--- src/rtl/bus_defs.sv ---
// Shared CPU data-bus definitions: bus commands, device
// addresses and the interval-timer register layout.
package bus_defs;

  localparam logic [1:0] MNONE  = 2'b00;
  localparam logic [1:0] MREAD  = 2'b01;
  localparam logic [1:0] MWRITE = 2'b10;

  localparam logic [8:0] LEDADDR    = 9'h100;
  localparam logic [8:0] SWADDR     = 9'h140;
  localparam logic [8:0] TIMER_BASE = 9'h180;

  typedef enum logic [1:0] {
    REG_CTRL   = 2'd0,
    REG_COUNT  = 2'd1,
    REG_RELOAD = 2'd2,
    REG_STATUS = 2'd3
  } tmr_reg_e;

  typedef struct packed {
    logic ie;
    logic auto_rl;
    logic en;
  } tmr_ctrl_t;

  function automatic logic [15:0] ctrl_word(
    input tmr_ctrl_t c
  );
    return {13'd0, c};
  endfunction

endpackage

--- src/rtl/io_prescaler.sv ---
// Timer prescaler: divides clk by PRESCALE while enabled.
// Ports: clk_i, rst_i, clear_i (restart), en_i, tick_o (1-cycle pulse).
module io_prescaler #(
  parameter int unsigned PRESCALE = 50000
) (
  input  logic clk_i,
  input  logic rst_i,
  input  logic clear_i,
  input  logic en_i,
  output logic tick_o
);

  localparam int unsigned W = $clog2(PRESCALE);
  localparam logic [W-1:0] LAST = W'(PRESCALE - 1);

  logic [W-1:0] cnt_q;
  logic [W-1:0] cnt_d;

  assign tick_o = en_i && (cnt_q == LAST);

  // Clear has priority; a disabled prescaler parks at 0.
  always_comb begin
    cnt_d = cnt_q + 1'b1;
    if (clear_i || !en_i) begin
      cnt_d = '0;
    end else if (tick_o) begin
      cnt_d = '0;
    end
  end

  always_ff @(posedge clk_i or posedge rst_i) begin
    if (rst_i) begin
      cnt_q <= '0;
    end else begin
      cnt_q <= cnt_d;
    end
  end

endmodule

--- src/rtl/io_timer.sv ---
// Memory-mapped down-counting interval timer with sticky expiry flag.
// Ports: clk, reset, mem_cmd/mem_addr/write_data in; rd_data, rd_en, irq out.
module io_timer
  import bus_defs::*;
#(
  parameter int unsigned PRESCALE = 50000,
  parameter logic [8:0]  BASE     = TIMER_BASE
) (
  input  logic        clk,
  input  logic        reset,
  input  logic [1:0]  mem_cmd,
  input  logic [8:0]  mem_addr,
  input  logic [15:0] write_data,
  output logic [15:0] rd_data,
  output logic        rd_en,
  output logic        irq
);

  logic [8:0] off;
  logic       in_win;
  tmr_reg_e   sel;
  logic       wr;
  logic       wr_ctrl;
  logic       wr_count;
  logic       wr_reload;
  logic       wr_status;

  tmr_ctrl_t   ctrl_q;
  tmr_ctrl_t   ctrl_d;
  logic [15:0] count_q;
  logic [15:0] count_d;
  logic [15:0] reload_q;
  logic [15:0] reload_d;
  logic        exp_q;
  logic        exp_d;

  logic tick;
  logic expire;

  // Window match via offset: the upper bits must be zero.
  assign off    = mem_addr - BASE;
  assign in_win = (off[8:2] == 7'd0);
  assign sel    = tmr_reg_e'(off[1:0]);

  assign wr    = (mem_cmd == MWRITE) && in_win;
  assign rd_en = (mem_cmd == MREAD) && in_win;

  assign wr_ctrl   = wr && (sel == REG_CTRL);
  assign wr_count  = wr && (sel == REG_COUNT);
  assign wr_reload = wr && (sel == REG_RELOAD);
  assign wr_status = wr && (sel == REG_STATUS);

  io_prescaler #(
    .PRESCALE (PRESCALE)
  ) u_presc (
    .clk_i   (clk),
    .rst_i   (reset),
    .clear_i (wr_ctrl),
    .en_i    (ctrl_q.en),
    .tick_o  (tick)
  );

  // COUNT of 0 or 1 both expire, so COUNT never wraps.
  assign expire = tick && (count_q <= 16'd1);

  always_comb begin
    count_d  = count_q;
    ctrl_d   = ctrl_q;
    reload_d = reload_q;
    exp_d    = exp_q;

    if (wr_count) begin
      count_d = write_data;
    end else if (tick) begin
      if (count_q > 16'd1) begin
        count_d = count_q - 16'd1;
      end else if (ctrl_q.auto_rl) begin
        count_d = reload_q;
      end else begin
        count_d = 16'd0;
      end
    end

    if (wr_ctrl) begin
      ctrl_d = tmr_ctrl_t'(write_data[2:0]);
    end else if (expire && !ctrl_q.auto_rl) begin
      ctrl_d.en = 1'b0;
    end

    if (wr_reload) begin
      reload_d = write_data;
    end

    // Setting beats clearing when both land together.
    if (expire) begin
      exp_d = 1'b1;
    end else if (wr_status && write_data[0]) begin
      exp_d = 1'b0;
    end
  end

  always_ff @(posedge clk or posedge reset) begin
    if (reset) begin
      ctrl_q   <= '0;
      count_q  <= '0;
      reload_q <= '0;
      exp_q    <= 1'b0;
    end else begin
      ctrl_q   <= ctrl_d;
      count_q  <= count_d;
      reload_q <= reload_d;
      exp_q    <= exp_d;
    end
  end

  always_comb begin
    rd_data = 16'h0000;
    if (rd_en) begin
      unique case (sel)
        REG_CTRL:   rd_data = ctrl_word(ctrl_q);
        REG_COUNT:  rd_data = count_q;
        REG_RELOAD: rd_data = reload_q;
        REG_STATUS: rd_data = {15'd0, exp_q};
      endcase
    end
  end

  assign irq = exp_q & ctrl_q.ie;

endmodule

--- config.mk ---
export PLATFORM = asap7
export DESIGN_NAME = io_timer
export DESIGN_NICKNAME = d
export VERILOG_FILES = /design/src/rtl/bus_defs.sv /design/src/rtl/io_prescaler.sv /design/src/rtl/io_timer.sv
export SDC_FILE = /design/constraint.sdc
export NUM_CORES = 1
export LEC_CHECK = 0
export ABC_AREA = 0
export BUFFER_PORTS_ARGS = -buffer_cell BUFx4_ASAP7_75t_R
export CAP_MARGIN = 20
export CORE_MARGIN = 3
export CORE_UTILIZATION = 40
export CORNER = WC
export CTS_CLUSTER_DIAMETER = 8
export DETAILED_ROUTE_END_ITERATION = 12
export HOLD_SLACK_MARGIN = 8.0
export MAX_ROUTING_LAYER = M5
export PLACE_DENSITY = 0.63
export SLEW_MARGIN = 20
export SYNTH_ARGS = -nofsm -noshare
export SYNTH_HDL_FRONTEND = slang
export SYNTH_SLANG_ARGS = --single-unit
--- constraint.sdc ---
# times in ps, capacitances in fF
create_clock -name clk -period 670 [get_ports clk]
set_input_delay 67 -clock clk [delete_from_list [all_inputs] [get_ports clk]]
set_output_delay 67 -clock clk [all_outputs]
set_load 1 [all_outputs]
==> impl_metrics.ini, run 1 <==
[run_status]
status = finished clean

[detailed_routing]
drtIter0Drc = 78
wirelength_mm = 1.17
wl_m4_microns = 159
wl_per_cell_microns = 2.14
m2_length_microns = 472
firstDrtPassIters = 4
drc = 0
vias = 3770
detail-route-antenna-nets = 0
routed-wl-m3_microns = 513
drt-vias-per-instance = 6.90

[clock_tree]
cts_max_level = 2
clock_sinks = 52
cts_root_buffer = BUFx4
numCtsBuffers = 5
cts_max_path_buffers = 2
tritoncts = built
clkSlewWorstSetupHoldPaths_ps = 41
clock_latency_ps = 85

[place]
routabilityCongestion = 0.613
portBuffers = 46
hpwl_microns = 876

[grt]
grt_pass1_wl_mm = 1.81
grt_pass1_vias = 3387
overflow = 0
grt_max_degree = 33
grt_use_total_pct = 5.98

[sta]
maxSlewViolCount = 0
post-route-period-util_pct = 82.5
clock.fmax_ghz = 1.81
worst_clock_skew_ps = 5.47
hold_violations = 0
hold_ws_ps = 15.1
max_slew_margin_pct = 28.8
rsz0062_at_grt = no
finalSetupViolCount = 0
fin_setup_tns_ps = 0
worst_pin_slew_ps = 228
period_minus_slack_ps = 552

[final_layout]
syn2layout_area_growth_pct = 17.9
diodes = 0
drive_gt1_share_pct = 32.2
final_nets = 495

[yosys]
synth_common_cells = 52 x DFFASRHQNx1, 40 x NAND2x1, 35 x INVx1, 27 x AO21x1, 25 x AND2x2
seq_area_frac_synth_pct = 38.6
syn_inst = 379
syn-cell-area_sq_um = 51.1
synth-async-reset-ratio_pct = 100
synth_top_flop_cell = DFFASRHQNx1
synth_area_leaders = DFFASRHQNx1 39%, NAND2x1 6.8%, OAI22x1 6.8%, AO21x1 4.6%, AND2x2 4.3%
yosysMostFrequentCell = DFFASRHQNx1
synth_area_per_cell_sq_um = 0.135
synth.largest_area_cell = DFFASRHQNx1
synth_seq_cells = 52
netlist.area_leader.share_pct = 38.6
ys.warnings.count = 1
synth_cell_type_count = 35

[setup_path]
start_kind = flop
path_class = reg -> reg
crit_top_cell = AND4x1
critPathCaptureType = flop
crit_fanout = 13
path_cells = AND4x1 -> AND4x1 -> BUFx3 -> AND3x1 -> OR3x1 -> AO22x1
cp_data_arrival_time_ps = 614
critPathMaxStageDelay_ps = 131
r2r_cells = 6
crit_required_ps = 732
cp_slowest_cell = DFFASRHQNx1

[power]
irDropWorstVdd_mv = 1.02
p_leak_nw = 735
power_density_nw_per_um2 = 1850

[die]
core-area_sq_um = 121
num_rows = 40
die_area_sq_um = 299
pin_count = 47
die_y_microns = 17.3
die_w_microns = 17.3
start_util_pct = 42.1

[min_path]
hold_path.class = in -> reg
hold_path_depth = 3

[job]
maxCapViolCount = 0
[flip-flops by register name, indices dropped and copies added (netlist names)]
| register | cells |
|---|---|
| count_q | 16 |
| u_presc.cnt_q | 16 |
| ctrl_q | 3 |
| exp_q | 1 |
| reload_q | 16 |
[worst paths after layout]
path / from / to / slack (ps)
setup reg to reg: count_q[4] / count_q[4] / 118
max in group asynchronous: reset / count_q[8] / 526
setup / recovery: count_q[4] / count_q[4] / 118
min in group asynchronous: reset / u_presc.cnt_q[12] / 28
hold / removal: write_data[11] / count_q[11] / 15
hold reg to reg: reload_q[1] / reload_q[1] / 108
[worst max-delay path: cells and delay by family (launching register included)]
family / cells / cell delay, ps
simple gates: 4 / 291
flops: 1 / 131
compound gates: 1 / 32
buf+inv: 1 / 73
[logic make-up after synthesis]
kind of cell / after synthesis / synth area share (%)
other: 1 / 0.0856
flip-flops: 52 / 38.6
AND/OR/NAND/NOR: 154 / 28.0
XOR/XNOR: 10 / 3.14
buffers and inverters: 60 / 6.62
AO/OA/AOI/OAI: 102 / 23.6
[power by group]
group	switching, mW	internal (mW)
combinational	0.00834	0.00778
sequential	0.00153	0.0534
clock	0.0213	0.0184
[what timing repair did]
item                                   4_1_cts  5_1_grt
hold buffers                                 1        0
setup buffers                                0        0
endpoints found under the hold margin        6        0
gates resized for setup                      0        0
[final cells by class]
cell class / count / area (sq um)
Clock buffer: 7 / 0.860
Fill cell: 653 / 61.1
Inverter: 35 / 1.55
Multi-Input combinational cell: 266 / 28.0
Sequential cell: 52 / 19.7
Tap cell: 80 / 2.33
Tie cell: 52 / 2.27
Timing Repair Buffer: 54 / 5.55
[stage by stage]
| step | cells | total power [mW] | util, % | setup slack (ps) | area [sq um] |
|---|---|---|---|---|---|
| 2_1_floorplan | 430 | 0.0677 | - | 151 | 53.3 |
| 3_3_place_gp | 536 | 0.0728 | 48.6 | 137 | 58.9 |
| 3_5_place_dp | 538 | 0.0734 | 48.9 | 122 | 59.3 |
| 4_1_cts | 546 | 0.113 | 49.7 | 123 | 60.2 |
| 5_1_grt | 546 | 0.116 | 49.7 | 102 | 60.2 |
| 6_report | 546 | 0.112 | 49.7 | 118 | 60.2 |
[cells in the final DEF (no fill, tap or decap), types with 16 or more instances in the layout]
| cell type | count |
|---|---|
| AND2x2 | 25 |
| TIEHIx1 | 52 |
| DFFASRHQNx1 | 52 |
| NAND2x1 | 40 |
| AND3x1 | 22 |
| OAI22x1 | 24 |
| OA21x2 | 21 |
| INVx1 | 34 |
| OR2x2 | 16 |
| AO21x1 | 27 |
| BUFx4 | 51 |
[per-layer routing]
layer / GRT usage, % / share of wire (%)
M7: - / 0
M5: 0.912 / 1.9
M3: 8.19 / 44
M2: 10.8 / 40
M4: 2.60 / 14
M6: - / 0
Note: power is estimated with default switching activity, not from simulation.
==> inputs of run 2 (changes only) <==
Clock period 670 ps to 530 ps, I/O delays scaled along.
==> run 2 against run 1 <==
- core utilization increased by 2.5 points
- cell area rose by 5.1%
- critical path depth down 1
- routed wire length is 2.2% higher
- die area did not move
- clock power grew 27%
- power increased by 28%
- via count rose by 4.3%
- maximum frequency increased by 9.4%
- setup slack worse by 92 ps
- sequential power grew 25%
- critical endpoint is now u_presc.cnt_q[15]
- largest cell class unchanged
==> impl_metrics.ini, run 2 (synthesis gave the netlist of run 1 again) <==
[die]
die_area_sq_um = 299
die_w_microns = 17.3
pin_count = 47
num_rows = 40
core-area_sq_um = 121
die_y_microns = 17.3
start_util_pct = 42.1

[detailed_routing]
wirelength_mm = 1.19
drtIter0Drc = 56
wl_per_cell_microns = 2.03
drt-vias-per-instance = 6.70
vias = 3931
firstDrtPassIters = 4
drc = 0
detail-route-antenna-nets = 0

[setup_path]
critPathMaxStageDelay_ps = 111
crit_fanout = 6
crit_top_cell = OR5x2
start_kind = flop
cp_slowest_cell = DFFASRHQNx1
cp_data_arrival_time_ps = 566
critPathCaptureType = flop
path_cells = OR5x2 -> OR5x2 -> OR5x1 -> XOR2x2 -> AND2x4
path_class = reg -> reg
critPathTopFamily = simple AND/OR/NAND/NOR gates
path_buf_inv = 0
crit_required_ps = 591

[sta]
maxSlewViolCount = 0
clock.fmax_ghz = 1.98
worst_clock_skew_ps = 7.18
finalSetupViolCount = 0
fin_setup_tns_ps = 0
worst_pin_slew_ps = 169
post-route-period-util_pct = 95.3
max_slew_margin_pct = 47.1
rsz0062_at_grt = no
hold_violations = 0
period_minus_slack_ps = 505

[place]
hpwl_microns = 907
routabilityCongestion = 0.603
portBuffers = 46

[final_layout]
final_nets = 535
reg.largest.list = count_q: 16 flops, reload_q: 16 flops, u_presc.cnt_q: 16 flops
final_cell_mix = 52 x DFFASRHQNx1, 52 x TIEHIx1, 51 x BUFx4, 41 x BUFx2, 40 x NAND2x1
drive_gt1_share_pct = 37.7
diodes = 0
final_util_pct = 52.2
syn2layout_area_growth_pct = 23.9

[power]
p_total_mw = 0.143
irDropWorstVdd_mv = 1.30
power_density_nw_per_um2 = 2260
p_leak_nw = 801

[clock_tree]
numCtsBuffers = 5
clkSlewWorstSetupHoldPaths_ps = 45
clock_sinks = 52
cts_max_path_buffers = 2
tritoncts = built
clock_latency_ps = 88
cts_max_level = 2
cts_root_buffer = BUFx4
postCtsSetupRepairBufs = 0

[grt]
overflow = 0
grt_pass1_wl_mm = 1.84
grt_max_degree = 37
grt_use_total_pct = 6.07
grt_pass1_vias = 3490

[job]
maxCapViolCount = 0

[run_status]
status = finished clean

[min_path]
hold_path.class = in -> async
-- run 2: changes by cell type in the layout (fill, tap and decap cells not counted), sizes merged --
cell / delta
INV: +1
BUF: +40
-- run 2: where the power goes --
group / switching, mW / total [mW] / internal (mW) / leakage [nW]
clock: 0.0288 / 0.0505 / 0.0217 / 14.5
sequential: 0.00133 / 0.0689 / 0.0675 / 132
combinational: 0.0116 / 0.0237 / 0.0115 / 655
total: 0.0417 / 0.143 / 0.101 / 801
-- run 2: routing by layer --
layer | GRT usage (%) | routed length (microns) | vias up
M7 | - | 0 | -
M6 | - | 0 | 0
M5 | 1.15 | 32 | 0
M4 | 2.46 | 147 | 23
M3 | 8.36 | 517 | 196
M2 | 10.9 | 496 | 2189
M1 | - | - | 1523
-- run 2: timing repair --
item,in CTS,in global routing
hold buffers,16,1
gates resized for setup,0,0
endpoints found under the hold margin,26,10
-- run 2: final timing paths --
kind                                  start                 to  slack (ps)  cells after the start
max                        u_presc.cnt_q[4]  u_presc.cnt_q[15]          25                      5
min                                   reset       reload_q[11]          13                      3
max reg2reg                u_presc.cnt_q[4]  u_presc.cnt_q[15]          25                      5
min reg2reg                u_presc.cnt_q[3]   u_presc.cnt_q[3]         109                      2
max in group asynchronous             reset   u_presc.cnt_q[4]         408                      4
min in group clk              write_data[7]         count_q[7]          27                      4
-- run 2: layout make-up --
class                      count  area (sq um)
tap                           80          2.33
fill                         671          58.0
clock buffer                   7         0.787
timing repair buffer          94          8.63
clock inverter                 1        0.0729
inverter                      35          1.55
tie                           52          2.27
multi-input combinational    266          28.0
sequential                    52          19.7
-- run 2: stage by stage --
step	worst slack, ps	hold WS (ps)	instance area [sq um]	instances
3_5_place_dp	31.7	99.1	60.9	560
3_3_place_gp	36.9	99.1	60.9	560
6_report	25.1	13.0	63.3	587
5_1_grt	15.9	13.0	63.3	587
4_1_cts	24.3	25.3	62.9	584
2_1_floorplan	11.3	56.5	53.3	430
-- run 2: worst reg2reg max path, delay by kind of cell, from the launching register on --
kind,cells,stage delay (ps)
XOR/XNOR,1,57
flip-flops,1,111
AND/OR/NAND/NOR,4,312
==> inputs of run 3 (changes only) <==
Settings changed: CTS_BUF_LIST set to BUFx4_ASAP7_75t_R BUFx8_ASAP7_75t_R.
==> run 3 against run 2 <==
- cell area is 0.18% lower
- die area stayed put
- non-clock buffer count stayed put
- critical endpoint unchanged
==> impl_metrics.ini, run 3 (synthesis gave the netlist of run 1 again) <==
[job]
maxCapViolCount = 0

[final_layout]
drive_gt1_share_pct = 37.7
diodes = 0
reg.largest.list = count_q: 16 flops, reload_q: 16 flops, u_presc.cnt_q: 16 flops
final_cell_mix = 52 x BUFx4, 52 x DFFASRHQNx1, 52 x TIEHIx1, 40 x NAND2x1, 40 x BUFx2
fillers = 670
design_area_sq_um = 63.2
final_nets = 535
syn2layout_area_growth_pct = 23.7

[clock_tree]
cts_max_level = 2
tritoncts = built
cts_root_buffer = BUFx4
clkSlewWorstSetupHoldPaths_ps = 45
numCtsBuffers = 5
cts_max_path_buffers = 2
clock_sinks = 52
cts_resized = 0
clock_latency_ps = 87

[setup_path]
crit_top_cell = OR5x2
start_kind = flop
cp_slowest_cell = DFFASRHQNx1
startpoint = u_presc.cnt_q[4]
critPathMaxStageDelay_ps = 111
path_class = reg -> reg
crit_required_ps = 591
path_cells = OR5x2 -> OR5x2 -> OR5x1 -> XOR2x2 -> AND2x4
reg2reg_to = u_presc.cnt_q[15]
critPathCaptureType = flop
r2r_start = u_presc.cnt_q[4]
reg2reg_slack_ps = 25
cp_data_arrival_time_ps = 566
crit_fanout = 6
r2r_cells = 5

[power]
p_total_mw = 0.138
irDropWorstVdd_mv = 1.38
p_leak_nw = 798
power_density_nw_per_um2 = 2190

[sta]
worst_pin_slew_ps = 169
clock.fmax_ghz = 1.98
finalSetupViolCount = 0
maxSlewViolCount = 0
hold_violations = 0
fin_setup_tns_ps = 0
max_slew_margin_pct = 47.1
post-route-period-util_pct = 95.3
period_minus_slack_ps = 505
worst_clock_skew_ps = 7.64
rsz0062_at_grt = no

[die]
core-area_sq_um = 121
num_rows = 40
die_y_microns = 17.3
start_util_pct = 42.1
die_area_sq_um = 299
die_w_microns = 17.3
pin_count = 47

[detailed_routing]
detail-route-antenna-nets = 0
firstDrtPassIters = 3
wirelength_mm = 1.19
vias = 3928
drt-vias-per-instance = 6.69
wl_per_cell_microns = 2.03
drtIter0Drc = 61
drc = 0

[place]
routabilityCongestion = 0.603
hpwl_microns = 907
place_area_sq_um = 60.9
portBuffers = 46

[grt]
grt_pass1_vias = 3498
grt_use_total_pct = 6.08
overflow = 0
grt_pass1_wl_mm = 1.85
grt_max_degree = 37

[min_path]
hold_path.class = in -> async

[run_status]
status = finished clean
[run 3: cell count changes in the layout (fill, tap and decap cells not counted)]
| cell | before | now |
|---|---|---|
| BUFx10 | 2 | 1 |
| BUFx2 | 41 | 40 |
| BUFx4 | 51 | 52 |
| INVx2 | 1 | 2 |
[run 3: critical path, delay by kind of cell, from the launching register on]
kind / cells / cell delay [ps]
DFF: 1 / 111
xor gates and xnor gates: 1 / 57
and+or+nand+nor: 4 / 312
[run 3: report_power, final]
| part | leakage (nW) | switching [mW] | internal [mW] |
|---|---|---|---|
| logic | 655 | 0.0116 | 0.0115 |
| clock network | 11.7 | 0.0286 | 0.0171 |
| registers | 132 | 0.00133 | 0.0675 |
| total | 798 | 0.0415 | 0.0960 |
[run 3: what timing repair did]
action                    4_1_cts  5_1_grt
hold buffers                   16        1
setup buffers                   0        0
hold endpoints to repair       25       10
[run 3: how the worst max path moves through the flow]
stage                        endpoint  slack, ps  cells past startpoint
detailed placement  u_presc.cnt_q[15]         32                      5
CTS                 u_presc.cnt_q[15]         24                      5
finish              u_presc.cnt_q[15]         25                      5
global route              count_q[12]         16                      7
floorplan           u_presc.cnt_q[15]         11                      5
global placement    u_presc.cnt_q[15]         37                      5
[run 3: cell type report]
cell class              count  area (sq um)  area share (%)
multi-input cells         266          28.0            44.2
flip-flops and latches     52          19.7            31.2
repair buffers             94          8.63            13.7
well taps                  80          2.33            3.69
tie cells                  52          2.27            3.60
inverters                  35          1.55            2.45
clock buffers               6         0.612           0.969
clock inverters             2         0.131           0.208
[run 3: stage by stage]
step	hold slack (ps)	utilization, %	cells	setup WS (ps)
2_1_floorplan	56.5	-	430	11.3
3_3_place_gp	99.1	50.2	560	36.9
3_5_place_dp	99.1	50.2	560	31.7
4_1_cts	25.3	51.8	584	24.3
5_1_grt	13.4	52.1	587	15.5
6_report	12.9	52.1	587	24.9
[run 3: layer usage]
| layer | vias to the layer above | global-route usage [%] | routed length (microns) |
|---|---|---|---|
| M7 | - | - | 0 |
| M6 | 0 | - | 0 |
| M5 | 0 | 1.11 | 31 |
| M4 | 22 | 2.46 | 147 |
| M3 | 182 | 8.39 | 514 |
| M2 | 2201 | 10.9 | 500 |
| M1 | 1523 | - | - |
